`config.mk`:
```
export PLATFORM = asap7
export DESIGN_NAME = issue_stage
export DESIGN_NICKNAME = d
export VERILOG_FILES = /design/src/rtl/issue_stage_pkg.sv /design/src/rtl/issue_stage_operand_fwd.sv /design/src/rtl/issue_stage.sv
export SDC_FILE = /design/constraint.sdc
export NUM_CORES = 1
export LEC_CHECK = 0
export ABC_AREA = 1
export BUFFER_PORTS_ARGS = -buffer_cell BUFx4_ASAP7_75t_R
export CAP_MARGIN = 20
export CORE_AREA = 1 1 14.5 14.7
export CORNER = TC
export DETAILED_ROUTE_END_ITERATION = 10
export DIE_AREA = 0 0 15.5 15.7
export PLACE_DENSITY = 0.86
export SYNTH_ARGS = -nofsm -noshare
export SYNTH_HDL_FRONTEND = slang
export SYNTH_SLANG_ARGS = --single-unit
```
`constraint.sdc`:
```
# times in ps, capacitances in fF
create_clock -name clk -period 470 [get_ports clk]
set_input_delay 70.5 -clock clk [delete_from_list [all_inputs] [get_ports clk]]
set_output_delay 70.5 -clock clk [all_outputs]
set_load 2 [all_outputs]
```
`src/rtl/issue_stage_pkg.sv`:
```
// Shared opcode map, instruction decode table and state type for the issue stage.
// Latency: n/a (types, constants and a pure decode function).
// Backpressure: n/a.
package issue_stage_pkg;

    localparam int DATA_W  = 16;
    localparam int RADDR_W = 3;
    localparam int OP_W    = 5;

    localparam logic [OP_W-1:0] OP_NOP   = 5'b00000;
    localparam logic [OP_W-1:0] OP_HALT  = 5'b00001;
    localparam logic [OP_W-1:0] OP_LOAD  = 5'b00010;
    localparam logic [OP_W-1:0] OP_STORE = 5'b00011;
    localparam logic [OP_W-1:0] OP_SLL   = 5'b00100;
    localparam logic [OP_W-1:0] OP_MOV   = 5'b00101;
    localparam logic [OP_W-1:0] OP_SRL   = 5'b00110;
    localparam logic [OP_W-1:0] OP_SRA   = 5'b00111;
    localparam logic [OP_W-1:0] OP_ADD   = 5'b01000;
    localparam logic [OP_W-1:0] OP_ADDI  = 5'b01001;
    localparam logic [OP_W-1:0] OP_SUB   = 5'b01010;
    localparam logic [OP_W-1:0] OP_SUBI  = 5'b01011;
    localparam logic [OP_W-1:0] OP_CMP   = 5'b01100;
    localparam logic [OP_W-1:0] OP_AND   = 5'b01101;
    localparam logic [OP_W-1:0] OP_OR    = 5'b01110;
    localparam logic [OP_W-1:0] OP_XOR   = 5'b01111;
    localparam logic [OP_W-1:0] OP_LDIH  = 5'b10000;
    localparam logic [OP_W-1:0] OP_ADDC  = 5'b10001;
    localparam logic [OP_W-1:0] OP_SUBC  = 5'b10010;
    localparam logic [OP_W-1:0] OP_ADDRI = 5'b10011;
    localparam logic [OP_W-1:0] OP_SUBRI = 5'b10100;
    localparam logic [OP_W-1:0] OP_NOT   = 5'b10101;
    localparam logic [OP_W-1:0] OP_MOVR  = 5'b10110;
    localparam logic [OP_W-1:0] OP_ROR   = 5'b10111;
    localparam logic [OP_W-1:0] OP_JUMP  = 5'b11000;
    localparam logic [OP_W-1:0] OP_JMPR  = 5'b11001;
    localparam logic [OP_W-1:0] OP_BZ    = 5'b11010;
    localparam logic [OP_W-1:0] OP_BNZ   = 5'b11011;
    localparam logic [OP_W-1:0] OP_BN    = 5'b11100;
    localparam logic [OP_W-1:0] OP_BNN   = 5'b11101;
    localparam logic [OP_W-1:0] OP_BC    = 5'b11110;
    localparam logic [OP_W-1:0] OP_BNC   = 5'b11111;

    typedef enum logic {ST_RUN, ST_HALTED} state_e;

    // Source of operand 2.
    typedef enum logic [2:0] {
        O2_ZERO, O2_RB, O2_VAL3, O2_IMM8, O2_IMM8_HI
    } op2_sel_e;

    // Decoded view of one instruction. Port A feeds oper1, port B feeds
    // oper2 (register forms) or store_data (STORE).
    typedef struct packed {
        logic [OP_W-1:0] op;
        logic            use_a;
        logic            a_is_r1;
        logic            use_b;
        logic            b_is_r1;
        op2_sel_e        op2_sel;
        logic            is_store;
        logic            wen;
    } dec_t;

    function automatic dec_t decode(input logic [OP_W-1:0] op);
        dec_t d;
        d = '{op: OP_NOP, op2_sel: O2_ZERO, default: '0};
        case (op)
            OP_ADD, OP_SUB, OP_ADDC, OP_SUBC, OP_AND, OP_OR, OP_XOR, OP_CMP: begin
                d.op = op; d.use_a = 1'b1; d.use_b = 1'b1; d.op2_sel = O2_RB;
                d.wen = (op != OP_CMP);
            end
            OP_NOT, OP_MOVR: begin
                d.op = op; d.use_a = 1'b1; d.wen = 1'b1;
            end
            OP_SLL, OP_SRL, OP_SRA, OP_ROR, OP_LOAD: begin
                d.op = op; d.use_a = 1'b1; d.op2_sel = O2_VAL3; d.wen = 1'b1;
            end
            OP_ADDI, OP_SUBI, OP_ADDRI, OP_SUBRI: begin
                d.op = op; d.use_a = 1'b1; d.a_is_r1 = 1'b1; d.op2_sel = O2_IMM8; d.wen = 1'b1;
            end
            OP_LDIH: begin
                d.op = op; d.use_a = 1'b1; d.a_is_r1 = 1'b1; d.op2_sel = O2_IMM8_HI; d.wen = 1'b1;
            end
            OP_MOV: begin
                d.op = op; d.op2_sel = O2_IMM8; d.wen = 1'b1;
            end
            OP_STORE: begin
                d.op = op; d.use_a = 1'b1; d.use_b = 1'b1; d.b_is_r1 = 1'b1;
                d.op2_sel = O2_VAL3; d.is_store = 1'b1;
            end
            OP_JUMP: begin
                d.op = op; d.op2_sel = O2_IMM8;
            end
            OP_JMPR, OP_BZ, OP_BNZ, OP_BN, OP_BNN, OP_BC, OP_BNC: begin
                d.op = op; d.use_a = 1'b1; d.a_is_r1 = 1'b1; d.op2_sel = O2_IMM8;
            end
            OP_HALT: d.op = OP_HALT;
            default: d.op = OP_NOP;
        endcase
        return d;
    endfunction

endpackage

```
`src/rtl/issue_stage_operand_fwd.sv`:
```
// Per-operand bypass mux: EX > MEM > WB > register file, matched on read address.
// Latency: purely combinational.
// Backpressure: none; ports raddr_i, ex/mem/wb wen/waddr/wdata, rf_rdata_i in, data_o out.
module issue_stage_operand_fwd
    import issue_stage_pkg::*;
(
    input  logic [RADDR_W-1:0] raddr_i,
    input  logic               ex_wen_i,
    input  logic [RADDR_W-1:0] ex_waddr_i,
    input  logic [DATA_W-1:0]  ex_wdata_i,
    input  logic               mem_wen_i,
    input  logic [RADDR_W-1:0] mem_waddr_i,
    input  logic [DATA_W-1:0]  mem_wdata_i,
    input  logic               wb_wen_i,
    input  logic [RADDR_W-1:0] wb_waddr_i,
    input  logic [DATA_W-1:0]  wb_wdata_i,
    input  logic [DATA_W-1:0]  rf_rdata_i,
    output logic [DATA_W-1:0]  data_o
);

    always_comb begin
        data_o = rf_rdata_i;
        if (ex_wen_i && (ex_waddr_i == raddr_i)) begin
            data_o = ex_wdata_i;
        end else if (mem_wen_i && (mem_waddr_i == raddr_i)) begin
            data_o = mem_wdata_i;
        end else if (wb_wen_i && (wb_waddr_i == raddr_i)) begin
            data_o = wb_wdata_i;
        end
    end

endmodule

```
`src/rtl/issue_stage.sv`:
```
// Decode/issue stage: decodes fetch instr, reads RF with EX/MEM/WB bypass, registers ALU operands.
// Latency: 1 cycle from acceptance to oper_code/oper1/oper2/store_data/dest/reg_wen.
// Backpressure: instr_ready drops for a load-use stall and while halted; flush forces ready and a bubble.
module issue_stage
    import issue_stage_pkg::*;
(
    input  logic               clk,
    input  logic               rst_n,
    input  logic               instr_valid,
    input  logic [15:0]        instr,
    output logic               instr_ready,
    output logic [RADDR_W-1:0] rf_raddr_a,
    output logic [RADDR_W-1:0] rf_raddr_b,
    input  logic [DATA_W-1:0]  rf_rdata_a,
    input  logic [DATA_W-1:0]  rf_rdata_b,
    input  logic [DATA_W-1:0]  alu_result,
    input  logic               mem_wen,
    input  logic [RADDR_W-1:0] mem_waddr,
    input  logic [DATA_W-1:0]  mem_wdata,
    input  logic               wb_wen,
    input  logic [RADDR_W-1:0] wb_waddr,
    input  logic [DATA_W-1:0]  wb_wdata,
    input  logic               flush,
    input  logic               restart,
    output logic [OP_W-1:0]    oper_code,
    output logic [DATA_W-1:0]  oper1,
    output logic [DATA_W-1:0]  oper2,
    output logic [DATA_W-1:0]  store_data,
    output logic [RADDR_W-1:0] dest,
    output logic               reg_wen,
    output logic               halted
);

    state_e               state_q, state_d;
    logic [OP_W-1:0]      op_q, op_d;
    logic [DATA_W-1:0]    oper1_q, oper1_d, oper2_q, oper2_d, sdata_q, sdata_d;
    logic [RADDR_W-1:0]   dest_q, dest_d;
    logic                 wen_q, wen_d;

    dec_t                 dec;
    logic [RADDR_W-1:0]   f_r1, f_r2, f_r3;
    logic [3:0]           f_val3;
    logic [7:0]           f_imm8;
    logic [DATA_W-1:0]    fwd_a, fwd_b;
    logic                 ex_fwd_en, hazard, issue;

    assign dec    = decode(instr[15:11]);
    assign f_r1   = instr[10:8];
    assign f_r2   = instr[6:4];
    assign f_r3   = instr[2:0];
    assign f_val3 = instr[3:0];
    assign f_imm8 = instr[7:0];

    assign rf_raddr_a = dec.a_is_r1 ? f_r1 : f_r2;
    assign rf_raddr_b = dec.b_is_r1 ? f_r1 : f_r3;

    // A LOAD in EX has no result yet, so it must not bypass; the stall covers it.
    assign ex_fwd_en = wen_q && (op_q != OP_LOAD);

    assign hazard = instr_valid && (op_q == OP_LOAD) &&
                    ((dec.use_a && (dest_q == rf_raddr_a)) ||
                     (dec.use_b && (dest_q == rf_raddr_b)));

    issue_stage_operand_fwd u_fwd_a (
        .raddr_i     (rf_raddr_a),
        .ex_wen_i    (ex_fwd_en),
        .ex_waddr_i  (dest_q),
        .ex_wdata_i  (alu_result),
        .mem_wen_i   (mem_wen),
        .mem_waddr_i (mem_waddr),
        .mem_wdata_i (mem_wdata),
        .wb_wen_i    (wb_wen),
        .wb_waddr_i  (wb_waddr),
        .wb_wdata_i  (wb_wdata),
        .rf_rdata_i  (rf_rdata_a),
        .data_o      (fwd_a)
    );

    issue_stage_operand_fwd u_fwd_b (
        .raddr_i     (rf_raddr_b),
        .ex_wen_i    (ex_fwd_en),
        .ex_waddr_i  (dest_q),
        .ex_wdata_i  (alu_result),
        .mem_wen_i   (mem_wen),
        .mem_waddr_i (mem_waddr),
        .mem_wdata_i (mem_wdata),
        .wb_wen_i    (wb_wen),
        .wb_waddr_i  (wb_waddr),
        .wb_wdata_i  (wb_wdata),
        .rf_rdata_i  (rf_rdata_b),
        .data_o      (fwd_b)
    );

    // Control: flush dominates everything (including HALTED and a stall).
    always_comb begin
        state_d     = state_q;
        instr_ready = 1'b0;
        issue       = 1'b0;
        if (flush) begin
            instr_ready = 1'b1;
            state_d     = ST_RUN;
        end else if (state_q == ST_HALTED) begin
            if (restart) state_d = ST_RUN;
        end else begin
            instr_ready = !hazard;
            if (instr_valid && !hazard) begin
                issue = 1'b1;
                if (dec.op == OP_HALT) state_d = ST_HALTED;
            end
        end
    end

    // Next output registers; anything not issued becomes a NOP bubble.
    always_comb begin
        op_d    = OP_NOP;
        oper1_d = '0;
        oper2_d = '0;
        sdata_d = '0;
        dest_d  = '0;
        wen_d   = 1'b0;
        if (issue) begin
            op_d    = dec.op;
            oper1_d = dec.use_a ? fwd_a : '0;
            sdata_d = dec.is_store ? fwd_b : '0;
            dest_d  = dec.wen ? f_r1 : '0;
            wen_d   = dec.wen;
            case (dec.op2_sel)
                O2_RB:      oper2_d = fwd_b;
                O2_VAL3:    oper2_d = {12'h000, f_val3};
                O2_IMM8:    oper2_d = {8'h00, f_imm8};
                O2_IMM8_HI: oper2_d = {f_imm8, 8'h00};
                default:    oper2_d = '0;
            endcase
        end
    end

    always_ff @(posedge clk or negedge rst_n) begin
        if (!rst_n) begin
            state_q <= ST_RUN;
            op_q    <= OP_NOP;
            oper1_q <= '0;
            oper2_q <= '0;
            sdata_q <= '0;
            dest_q  <= '0;
            wen_q   <= 1'b0;
        end else begin
            state_q <= state_d;
            op_q    <= op_d;
            oper1_q <= oper1_d;
            oper2_q <= oper2_d;
            sdata_q <= sdata_d;
            dest_q  <= dest_d;
            wen_q   <= wen_d;
        end
    end

    assign oper_code  = op_q;
    assign oper1      = oper1_q;
    assign oper2      = oper2_q;
    assign store_data = sdata_q;
    assign dest       = dest_q;
    assign reg_wen    = wen_q;
    assign halted     = (state_q == ST_HALTED);

endmodule
```
==> out/qor.csv, run 1 <==
metric;value;unit
final.setup_skew;4.86;ps
top_usage_layer;M2;
m3_usage;20.5;%
synth_area_leaders;DFFASRHQNx1, AOI21x1, NOR3x1, OAI21x1, INVx1;
cpMostUsedCell;NOR2x2;
mappedNetlistArea;89.4;um2
synth_flop_cell;DFFASRHQNx1;
dp_slack;15.9;ps
crit_chain;BUFx4, NOR2x2, NAND2x2, NOR2x2, NAND2x1, OAI21x1, XOR2x2, NOR2x2, NAND3x1, OAI21x1, AOI21x1, OR2x2, BUFx4;
critPathLaunchType;input pin;
synthesis.area_per_instance;0.122;um2
cts_made_buffers;9;
cts_resized;0;
die_w;15.5;um
n_antenna_cell;0;
via_per_inst;6.40;
synthAdderAreaFrac;0;%
critPathCaptureType;output port;
drc_errors;0;
final_antenna_net_count;0;
grtUsagem2;24.1;%
synth_top_area_cell;DFFASRHQNx1;
grt_pass1_vias;6530;
dieArea;243;um2
vdd_drop_max;1.07;mV
design_area;113;um2
clock_latency;63;ps
worst_pin_slew;168;ps
cts_tree;done;
overflow;0;
cts_num_sinks;58;
setup-tns-final;0;ps
synth-compound-area-share;21.8;%
use_m4;4.31;%
grt_max_degree;59;
ctsLongestPathBuffers;2;
fin_nets;1074;
p_int;0.229;mW
worstHoldPathType;in -> async;
postPlaceCellArea;111;um2
drt_first_iter_violations;97;
synth_top_area_share;24.6;%
synth-simple-area-share;39.4;%
period_needed;455;ps
slew_violations;0;
power_leakage;86.2;nW
firstDrtPassIters;4;
seq_power_share;22.2;%
routed_wl;2090;um
hold_ws;27.1;ps
synth-xor-area-share;1.44;%
worst_ep_arrival_time;384;ps
switchingPower;0.188;mW
cp_top_family;simple AND/OR/NAND/NOR gates;
area_growth;26.9;%
rsz0062_at_grt;false;
fmax;2200;MHz
num_io_pins;174;
synth_comb_area_leader;simple AND/OR/NAND/NOR gates;
start_util;49.2;%
dp.final_hpwl;1790;um
ys_seq_area_share;24.6;%
synth_cell_types;34;
worst_slack;15.2;ps
root_buffer;BUFx4;
syn_inst;731;
period_share;96.8;%
synth_most_common_cell;INVx1;
p_clk_share;28.9;%
worstPathRequired;400;ps
core_area;182;um2
die_h;15.7;um
cpMaxStageDelayCell;XOR2x2;
slowest_delay;43;ps
critPathKind;in -> out;
powerDensity;3680;nW/um2
place_congestion;0.611;
cts.clk_slew.worst_paths;22;ps
h-tree-depth;3;
layout-drive-gt1-share;29.1;%
status;finished clean;
swShare;45.1;%
drv_cap;0;
port_buffers;173;
synth_seq_cells;58;
grt_pass1_wl;3290;um
yosys_warnings;1;
track_usage;10.6;%
slew-limit-headroom;47.5;%
synthArstFlopShare;100;%
routedWlPerCell;1.96;um
path_max_fanout;9;
path_buf_inv;2;
finalSetupViolations;0;
fp-row-count;50;
routed-via-count;6844;
synthTopCellsByCount;INVx1, AOI21x1, NOR2x1;
comb_power_share;48.9;%
hold_viol_final;0;
[cell type report]
| type | instances | area (um2) |
|---|---|---|
| tap | 100 | 2.92 |
| multi-input combinational | 466 | 56.0 |
| fill | 942 | 68.1 |
| tie | 58 | 2.54 |
| clock buffer | 13 | 1.55 |
| timing repair buffer | 199 | 20.4 |
| inverter | 173 | 7.81 |
| clock inverter | 3 | 0.248 |
| sequential | 58 | 22.0 |
[metrics by stage]
step           util [%]  std cells  power (mW)
6_report           62.5       1070       0.418
5_1_grt            62.5       1070       0.433
4_1_cts            62.3       1067       0.419
3_5_place_dp       61.4       1051       0.299
3_3_place_gp       61.4       1051       0.298
2_1_floorplan         -        788       0.242
[metal layers]
metal / up-vias / wire length, um / part of all wire [%]
M1: 2685 / - / -
M2: 3611 / 754 / 36
M3: 464 / 983 / 47
M4: 84 / 271 / 13
M5: 0 / 83 / 4.0
M6: 0 / 0 / 0
M7: - / 0 / 0
[cell usage in the layout, fill, tap and decap left out, types with 18 or more instances in the layout]
cell         count
NOR2x1          78
DFFASRHQNx1     58
INVx1          161
NAND2x1         59
NOR3x1          54
BUFx4          182
BUFx3           18
TIEHIx1         58
NOR2x2          26
OAI21x1         65
AOI21x1         93
NAND3x1         40
[registers in the layout (all words and copies together) (netlist names)]
| register | flops |
|---|---|
| oper1 | 16 |
| oper2 | 16 |
| store_data | 16 |
| oper_code | 5 |
| dest | 3 |
| halted | 1 |
| reg_wen | 1 |
[power groups by stage]
| stage | Sequential [mW] | Clock, mW | Combinational [mW] |
|---|---|---|---|
| 3_3_place_gp | 0.0954 | 0 | 0.203 |
| 2_1_floorplan | 0.0951 | 0 | 0.147 |
| 5_1_grt | 0.0929 | 0.127 | 0.214 |
| 6_report | 0.0927 | 0.120 | 0.204 |
| 4_1_cts | 0.0927 | 0.122 | 0.204 |
| 3_5_place_dp | 0.0954 | 0 | 0.204 |
[cells by family after synthesis]
logic type | Yosys count
AND/OR/NAND/NOR | 291
buffers and inverters | 206
AO/OA/AOI/OAI | 167
flip-flops | 58
XOR/XNOR | 8
other | 1
[what timing repair did]
item,in CTS,in global routing
hold buffers,0,0
setup buffers,0,3
endpoints found under the setup margin,0,1
[path summary, 6_finish.rpt]
kind                           start              to  slack [ps]  depth (start not counted)
max                        instr[14]     instr_ready          15                         13
min                            rst_n       oper1[14]          27                          1
max reg2reg                  dest[0]  store_data[14]         131                          9
min reg2reg                   halted          halted          77                          2
max in group asynchronous      rst_n         dest[1]         395                          1
min in group clk             restart          halted          35                          3
Power figures use the tool's default switching activity.
==> run 2: changes to the inputs <==
==> constraint.sdc (replaced) <==
# times in ps, capacitances in fF
create_clock -name clk -period 470 [get_ports clk]
set_input_delay 23.5 -clock clk [delete_from_list [all_inputs] [get_ports clk]]
set_output_delay 23.5 -clock clk [all_outputs]
set_load 2 [all_outputs]
==> out/qor.csv, run 2 (synthesized netlist as in run 1, its figures left out) <==
metric;value;unit;change
status;finished clean;;unchanged
cpMaxStageDelayCell;BUFx6f;;was XOR2x2
place_congestion;0.627;;was 0.611
dp_cells;1040;;was 1,051
routed_wl;2120;um;was 2090 um
critPathKind;in -> reg;;was in -> out
firstDrtPassIters;4;;unchanged
clock_latency;63;ps;about the same
powerDensity;3570;nW/um2;was 3680 nW/um2
final_antenna_net_count;0;;unchanged
cts.clk_slew.worst_paths;22;ps;about the same
period_needed;389;ps;was 455 ps
worstHoldPathType;in -> async;;unchanged
ctsLongestPathBuffers;2;;unchanged
cpMostUsedCell;OAI21x1;;was NOR2x2
worst_ep_arrival_time;434;ps;was 384 ps
worst_pin_slew;254;ps;was 168 ps
drv_cap;0;;unchanged
die_h;15.7;um;unchanged
slew-limit-headroom;20.6;%;was 47.5%
critPathLaunchType;input pin;;unchanged
layout-drive-gt1-share;29.1;%;unchanged
final.setup_skew;4.17;ps;was 4.86 ps
finalPower;0.402;mW;was 0.418 mW
rsz0062_at_grt;false;;unchanged
fp-row-count;50;;unchanged
overflow;0;;unchanged
area_growth;26.3;%;was 26.9%
cts_resized;0;;unchanged
grt_pass1_wl;3340;um;was 3290 um
h-tree-depth;3;;unchanged
period_share;82.7;%;was 96.8%
path_max_fanout;36;;was 9
dieArea;243;um2;unchanged
layout.cells.non_filler;1070;;unchanged
crit_chain;BUFx2, BUFx4, INVx2, NAND2x1, NOR2x2, NOR2x2, INVx4, OAI21x1, AOI21x1, NOR2x1, NOR3x2, AOI21x1, OAI21x1, BUFx6f, OAI21x1, BUFx2;;was BUFx4, NOR2x2, NAND2x2, NOR2x2, NAND2x1, OAI21x1, XOR2x2, NOR2x2, NAND3x1, OAI21x1, AOI21x1, OR2x2, BUFx4
core_area;182;um2;unchanged
grt_max_degree;45;;was 59
drc_errors;0;;unchanged
slew_violations;0;;unchanged
finalSetupViolations;0;;unchanged
fmax;2570;MHz;was 2200 MHz
start_util;49.2;%;unchanged
power_leakage;84.0;nW;was 86.2 nW
vdd_drop_max;1.28;mV;was 1.07 mV
reg2reg_depth;9;;unchanged
grt_pass1_vias;6546;;was 6,530
routed-via-count;6803;;was 6,844
port_buffers;173;;unchanged
worstPathRequired;515;ps;was 400 ps
fin_nets;1074;;unchanged
root_buffer;BUFx4;;unchanged
final_cell_mix;BUFx4, INVx1, AOI21x1;;unchanged
hold_viol_final;0;;unchanged
final_common_cell;BUFx4;;unchanged
cts_tree;done;;unchanged
critPathCaptureType;flip-flop;;was output port
cts_made_buffers;9;;unchanged
die_w;15.5;um;unchanged
dp.final_hpwl;1790;um;about the same
track_usage;10.8;%;was 10.6%
slowest_delay;45;ps;was 43 ps
routedWlPerCell;1.99;um;was 1.96 um
setup-tns-final;0;ps;unchanged
via_per_inst;6.36;;was 6.40
n_antenna_cell;0;;unchanged
drt_first_iter_violations;104;;was 97
cts_num_sinks;58;;unchanged
num_io_pins;174;;unchanged
run 2: cell count changes in the layout (fill, tap and decap cells not counted), sizes merged:
cell,before,now
BUF,212,208
CKINVDC,0,1
INV,176,179
run 2: final cells by class:
type | count | area, um2
clock buffer | 9 | 0.919
sequential | 58 | 22.0
timing repair buffer | 199 | 19.8
tie | 58 | 2.54
tap | 100 | 2.92
fill | 953 | 68.7
multi-input combinational | 466 | 56.0
clock inverter | 7 | 0.846
inverter | 173 | 7.81
run 2: path summary, 6_finish.rpt:
kind | startpoint | endpoint | slack [ps]
max | instr[12] | halted | 81
min | rst_n | oper1[6] | 1
max reg2reg | oper_code[1] | oper2[8] | 127
min reg2reg | halted | halted | 108
max in group asynchronous | rst_n | oper1[5] | 381
min in group clk | alu_result[1] | oper1[1] | 2
run 2: through the flow:
stage / area, um2 / hold slack, ps / util, % / worst slack, ps
6_report: 113 / 0.952 / 62.2 / 81.2
5_1_grt: 113 / 0.141 / 62.2 / 69.2
4_1_cts: 113 / 0.171 / 62.1 / 85.9
3_5_place_dp: 110 / 54.6 / 60.6 / 47.6
3_3_place_gp: 110 / 52.9 / 60.6 / 51.1
2_1_floorplan: 91.9 / 2.34 / - / 93.4
run 2: metal layers:
metal | share of wire, % | track usage [%] | routed length [um]
M7 | 0 | 0 | 0
M6 | 0 | 0 | 0
M5 | 3.9 | 2.92 | 83
M4 | 14 | 4.75 | 298
M3 | 47 | 21.2 | 1000
M2 | 35 | 23.9 | 737
run 2: report_power, final:
part,switching (mW),internal (mW)
combinational,0.128,0.0737
sequential,0.00212,0.0906
clock,0.0656,0.0422
total,0.196,0.206
run 2: critical path: cells and delay by family:
kind | cells | cell delay (ps)
AOI/OAI and AO/OA | 5 | 114
and+or+nand+nor | 5 | 138
buffers and inverters | 6 | 146
run 2: what timing repair did:
action,in CTS,in global routing
hold buffers,13,1
setup buffers,0,0
hold endpoints to repair,66,1
==> run 3: changes to the inputs <==
==> constraint.sdc (replaced) <==
# times in ps, capacitances in fF
create_clock -name clk -period 390 [get_ports clk]
set_input_delay 19.5 -clock clk [delete_from_list [all_inputs] [get_ports clk]]
set_output_delay 19.5 -clock clk [all_outputs]
set_load 2 [all_outputs]
==> out/qor.csv, run 3 (synthesized netlist as in run 1, its figures left out) <==
metric;value;unit;change
fp-row-count;50;;unchanged
path_max_fanout;5;;was 36
die_h;15.7;um;unchanged
slew-limit-headroom;61.6;%;was 20.6%
dp.final_hpwl;1820;um;was 1790 um
clock_latency;63;ps;about the same
final_cell_mix;BUFx4, INVx1, AOI21x1;;unchanged
worstPathRequired;371;ps;was 515 ps
final.setup_skew;4.86;ps;was 4.17 ps
power_leakage;88.1;nW;was 84.0 nW
cts.clk_slew.worst_paths;22;ps;about the same
slew_violations;0;;unchanged
path_buf_inv;6;;unchanged
p_int;0.272;mW;was 0.206 mW
h-tree-depth;3;;unchanged
overflow;0;;unchanged
slowest_delay;40;ps;was 45 ps
grt_max_degree;44;;was 45
via_per_inst;6.39;;was 6.36
track_usage;11.0;%;was 10.8%
die_w;15.5;um;unchanged
n_antenna_cell;0;;unchanged
grt_pass1_wl;3400;um;was 3340 um
routed-via-count;7007;;was 6,803
powerDensity;4380;nW/um2;was 3570 nW/um2
final_common_cell;BUFx4;;unchanged
area_growth;29.2;%;was 26.3%
cp_top_family;buffers and inverters;;unchanged
worst_ep_arrival_time;351;ps;was 434 ps
worstHoldPathType;in -> reg;;was in -> async
layout-drive-gt1-share;31.0;%;was 29.1%
critPathLaunchType;input pin;;unchanged
worst_pin_slew;123;ps;was 254 ps
hold_ws;2.05;ps;was 0.952 ps
firstDrtPassIters;3;;was 4
dieArea;243;um2;unchanged
place_congestion;0.616;;was 0.627
root_buffer;BUFx4;;unchanged
period_share;95.0;%;
hold_viol_final;0;;unchanged
rsz0062_at_grt;false;;unchanged
utilization;63.6;%;was 62.2%
routedWlPerCell;1.95;um;was 1.99 um
period_needed;371;ps;
drv_cap;0;;unchanged
finalSetupViolations;0;;unchanged
status;finished clean;;unchanged
core_area;182;um2;unchanged
p_clk_share;28.0;%;was 26.8%
cpMostUsedCell;AOI21x1;;was OAI21x1
ctsLongestPathBuffers;2;;unchanged
grt_pass1_vias;6749;;was 6,546
crit_chain;BUFx2, BUFx4, INVx2, BUFx3, AOI21x1, NOR2x2, BUFx3, NAND3x1, AOI21x1, NOR2x1, NAND2x1, OAI21x1, AOI21x1, OR2x2, BUFx4;;was BUFx2, BUFx4, INVx2, NAND2x1, NOR2x2, NOR2x2, INVx4, OAI21x1, AOI21x1, NOR2x1, NOR3x2, AOI21x1, OAI21x1, BUFx6f, OAI21x1, BUFx2
fin_nets;1101;;was 1,074
drt_first_iter_violations;97;;was 104
port_buffers;173;;unchanged
design_area;115;um2;was 113 um2
fmax;2700;MHz;
cts_tree;done;;unchanged
switchingPower;0.233;mW;was 0.196 mW
final_antenna_net_count;0;;unchanged
seq_power_share;22.1;%;was 23.0%
critPathKind;in -> out;;was in -> reg
critPathCaptureType;output port;;was flip-flop
cts_made_buffers;9;;unchanged
cts_num_sinks;58;;unchanged
cts_resized;0;;unchanged
routed_wl;2140;um;was 2120 um
comb_power_share;49.9;%;was 50.2%
start_util;49.2;%;unchanged
cpMaxStageDelayCell;NAND3x1;;was BUFx6f
vdd_drop_max;1.46;mV;was 1.28 mV
num_io_pins;174;;unchanged
swShare;46.0;%;was 48.7%
postPlaceCellArea;112;um2;was 110 um2
drc_errors;0;;unchanged
[run 3: changes by cell type in the layout (fill, tap and decap cells not counted), sizes merged]
cell | previous run | this run
BUF | 208 | 237
CKINVDC | 1 | 0
INV | 179 | 178
[run 3: per-stage QoR]
| stage | TNS, ps | instances | setup WS, ps | power, mW |
|---|---|---|---|---|
| 5_1_grt | 0 | 1097 | 4.07 | 0.523 |
| 2_1_floorplan | 0 | 788 | 17.4 | 0.291 |
| 3_3_place_gp | -2.13 | 1054 | -1.20 | 0.361 |
| 6_report | 0 | 1097 | 19.5 | 0.505 |
| 4_1_cts | 0 | 1092 | 18.7 | 0.505 |
| 3_5_place_dp | -26.1 | 1054 | -2.81 | 0.363 |
[run 3: routing by layer]
layer,routed length [um],up-vias,GRT usage [%]
M6,0,0,0
M1,-,2738,-
M7,0,-,0
M5,71,0,2.47
M2,744,3689,25.5
M3,1030,499,21.7
M4,285,81,3.90
[run 3: final timing paths]
path | endpoint | depth (start not counted) | slack, ps | start
min reg2reg | halted | 4 | 110 | halted
max | instr_ready | 15 | 19 | instr[13]
min | oper1[0] | 5 | 2 | rf_rdata_a[0]
min in group asynchronous | store_data[8] | 3 | 3 | rst_n
max in group asynchronous | oper1[4] | 4 | 300 | rst_n
max reg2reg | halted | 10 | 52 | dest[0]
[run 3: what timing repair did]
| item | in CTS | in global routing |
|---|---|---|
| hold buffers | 22 | 5 |
| endpoints found under the setup margin | 0 | 0 |
| setup buffers | 0 | 0 |
| hold endpoints to repair | 74 | 5 |
[run 3: cell type report]
cell class                      instances  area (um2)
Clock inverter                          5       0.437
Inverter                              173        7.81
Sequential cell                        58        22.0
Tap cell                              100        2.92
Tie cell                               58        2.54
Timing Repair Buffer                  226        22.5
Clock buffer                           11        1.30
Fill cell                             957        66.1
Multi-Input combinational cell        466        56.0
[run 3: power by group through the flow]
stage	Clock (mW)	Combinational [mW]	Sequential [mW]
2_1_floorplan	0	0.177	0.115
5_1_grt	0.148	0.263	0.112
6_report	0.141	0.252	0.112
3_5_place_dp	0	0.247	0.115
4_1_cts	0.142	0.251	0.112
3_3_place_gp	0	0.246	0.115
[run 3: worst register-to-register path, delay by kind of cell (launching register included)]
family	cells	stage delay [ps]
buffers and inverters	4	105
DFF	1	74
AOI/OAI and AO/OA	3	59
xor gates and xnor gates	1	46
and+or+nand+nor	2	38
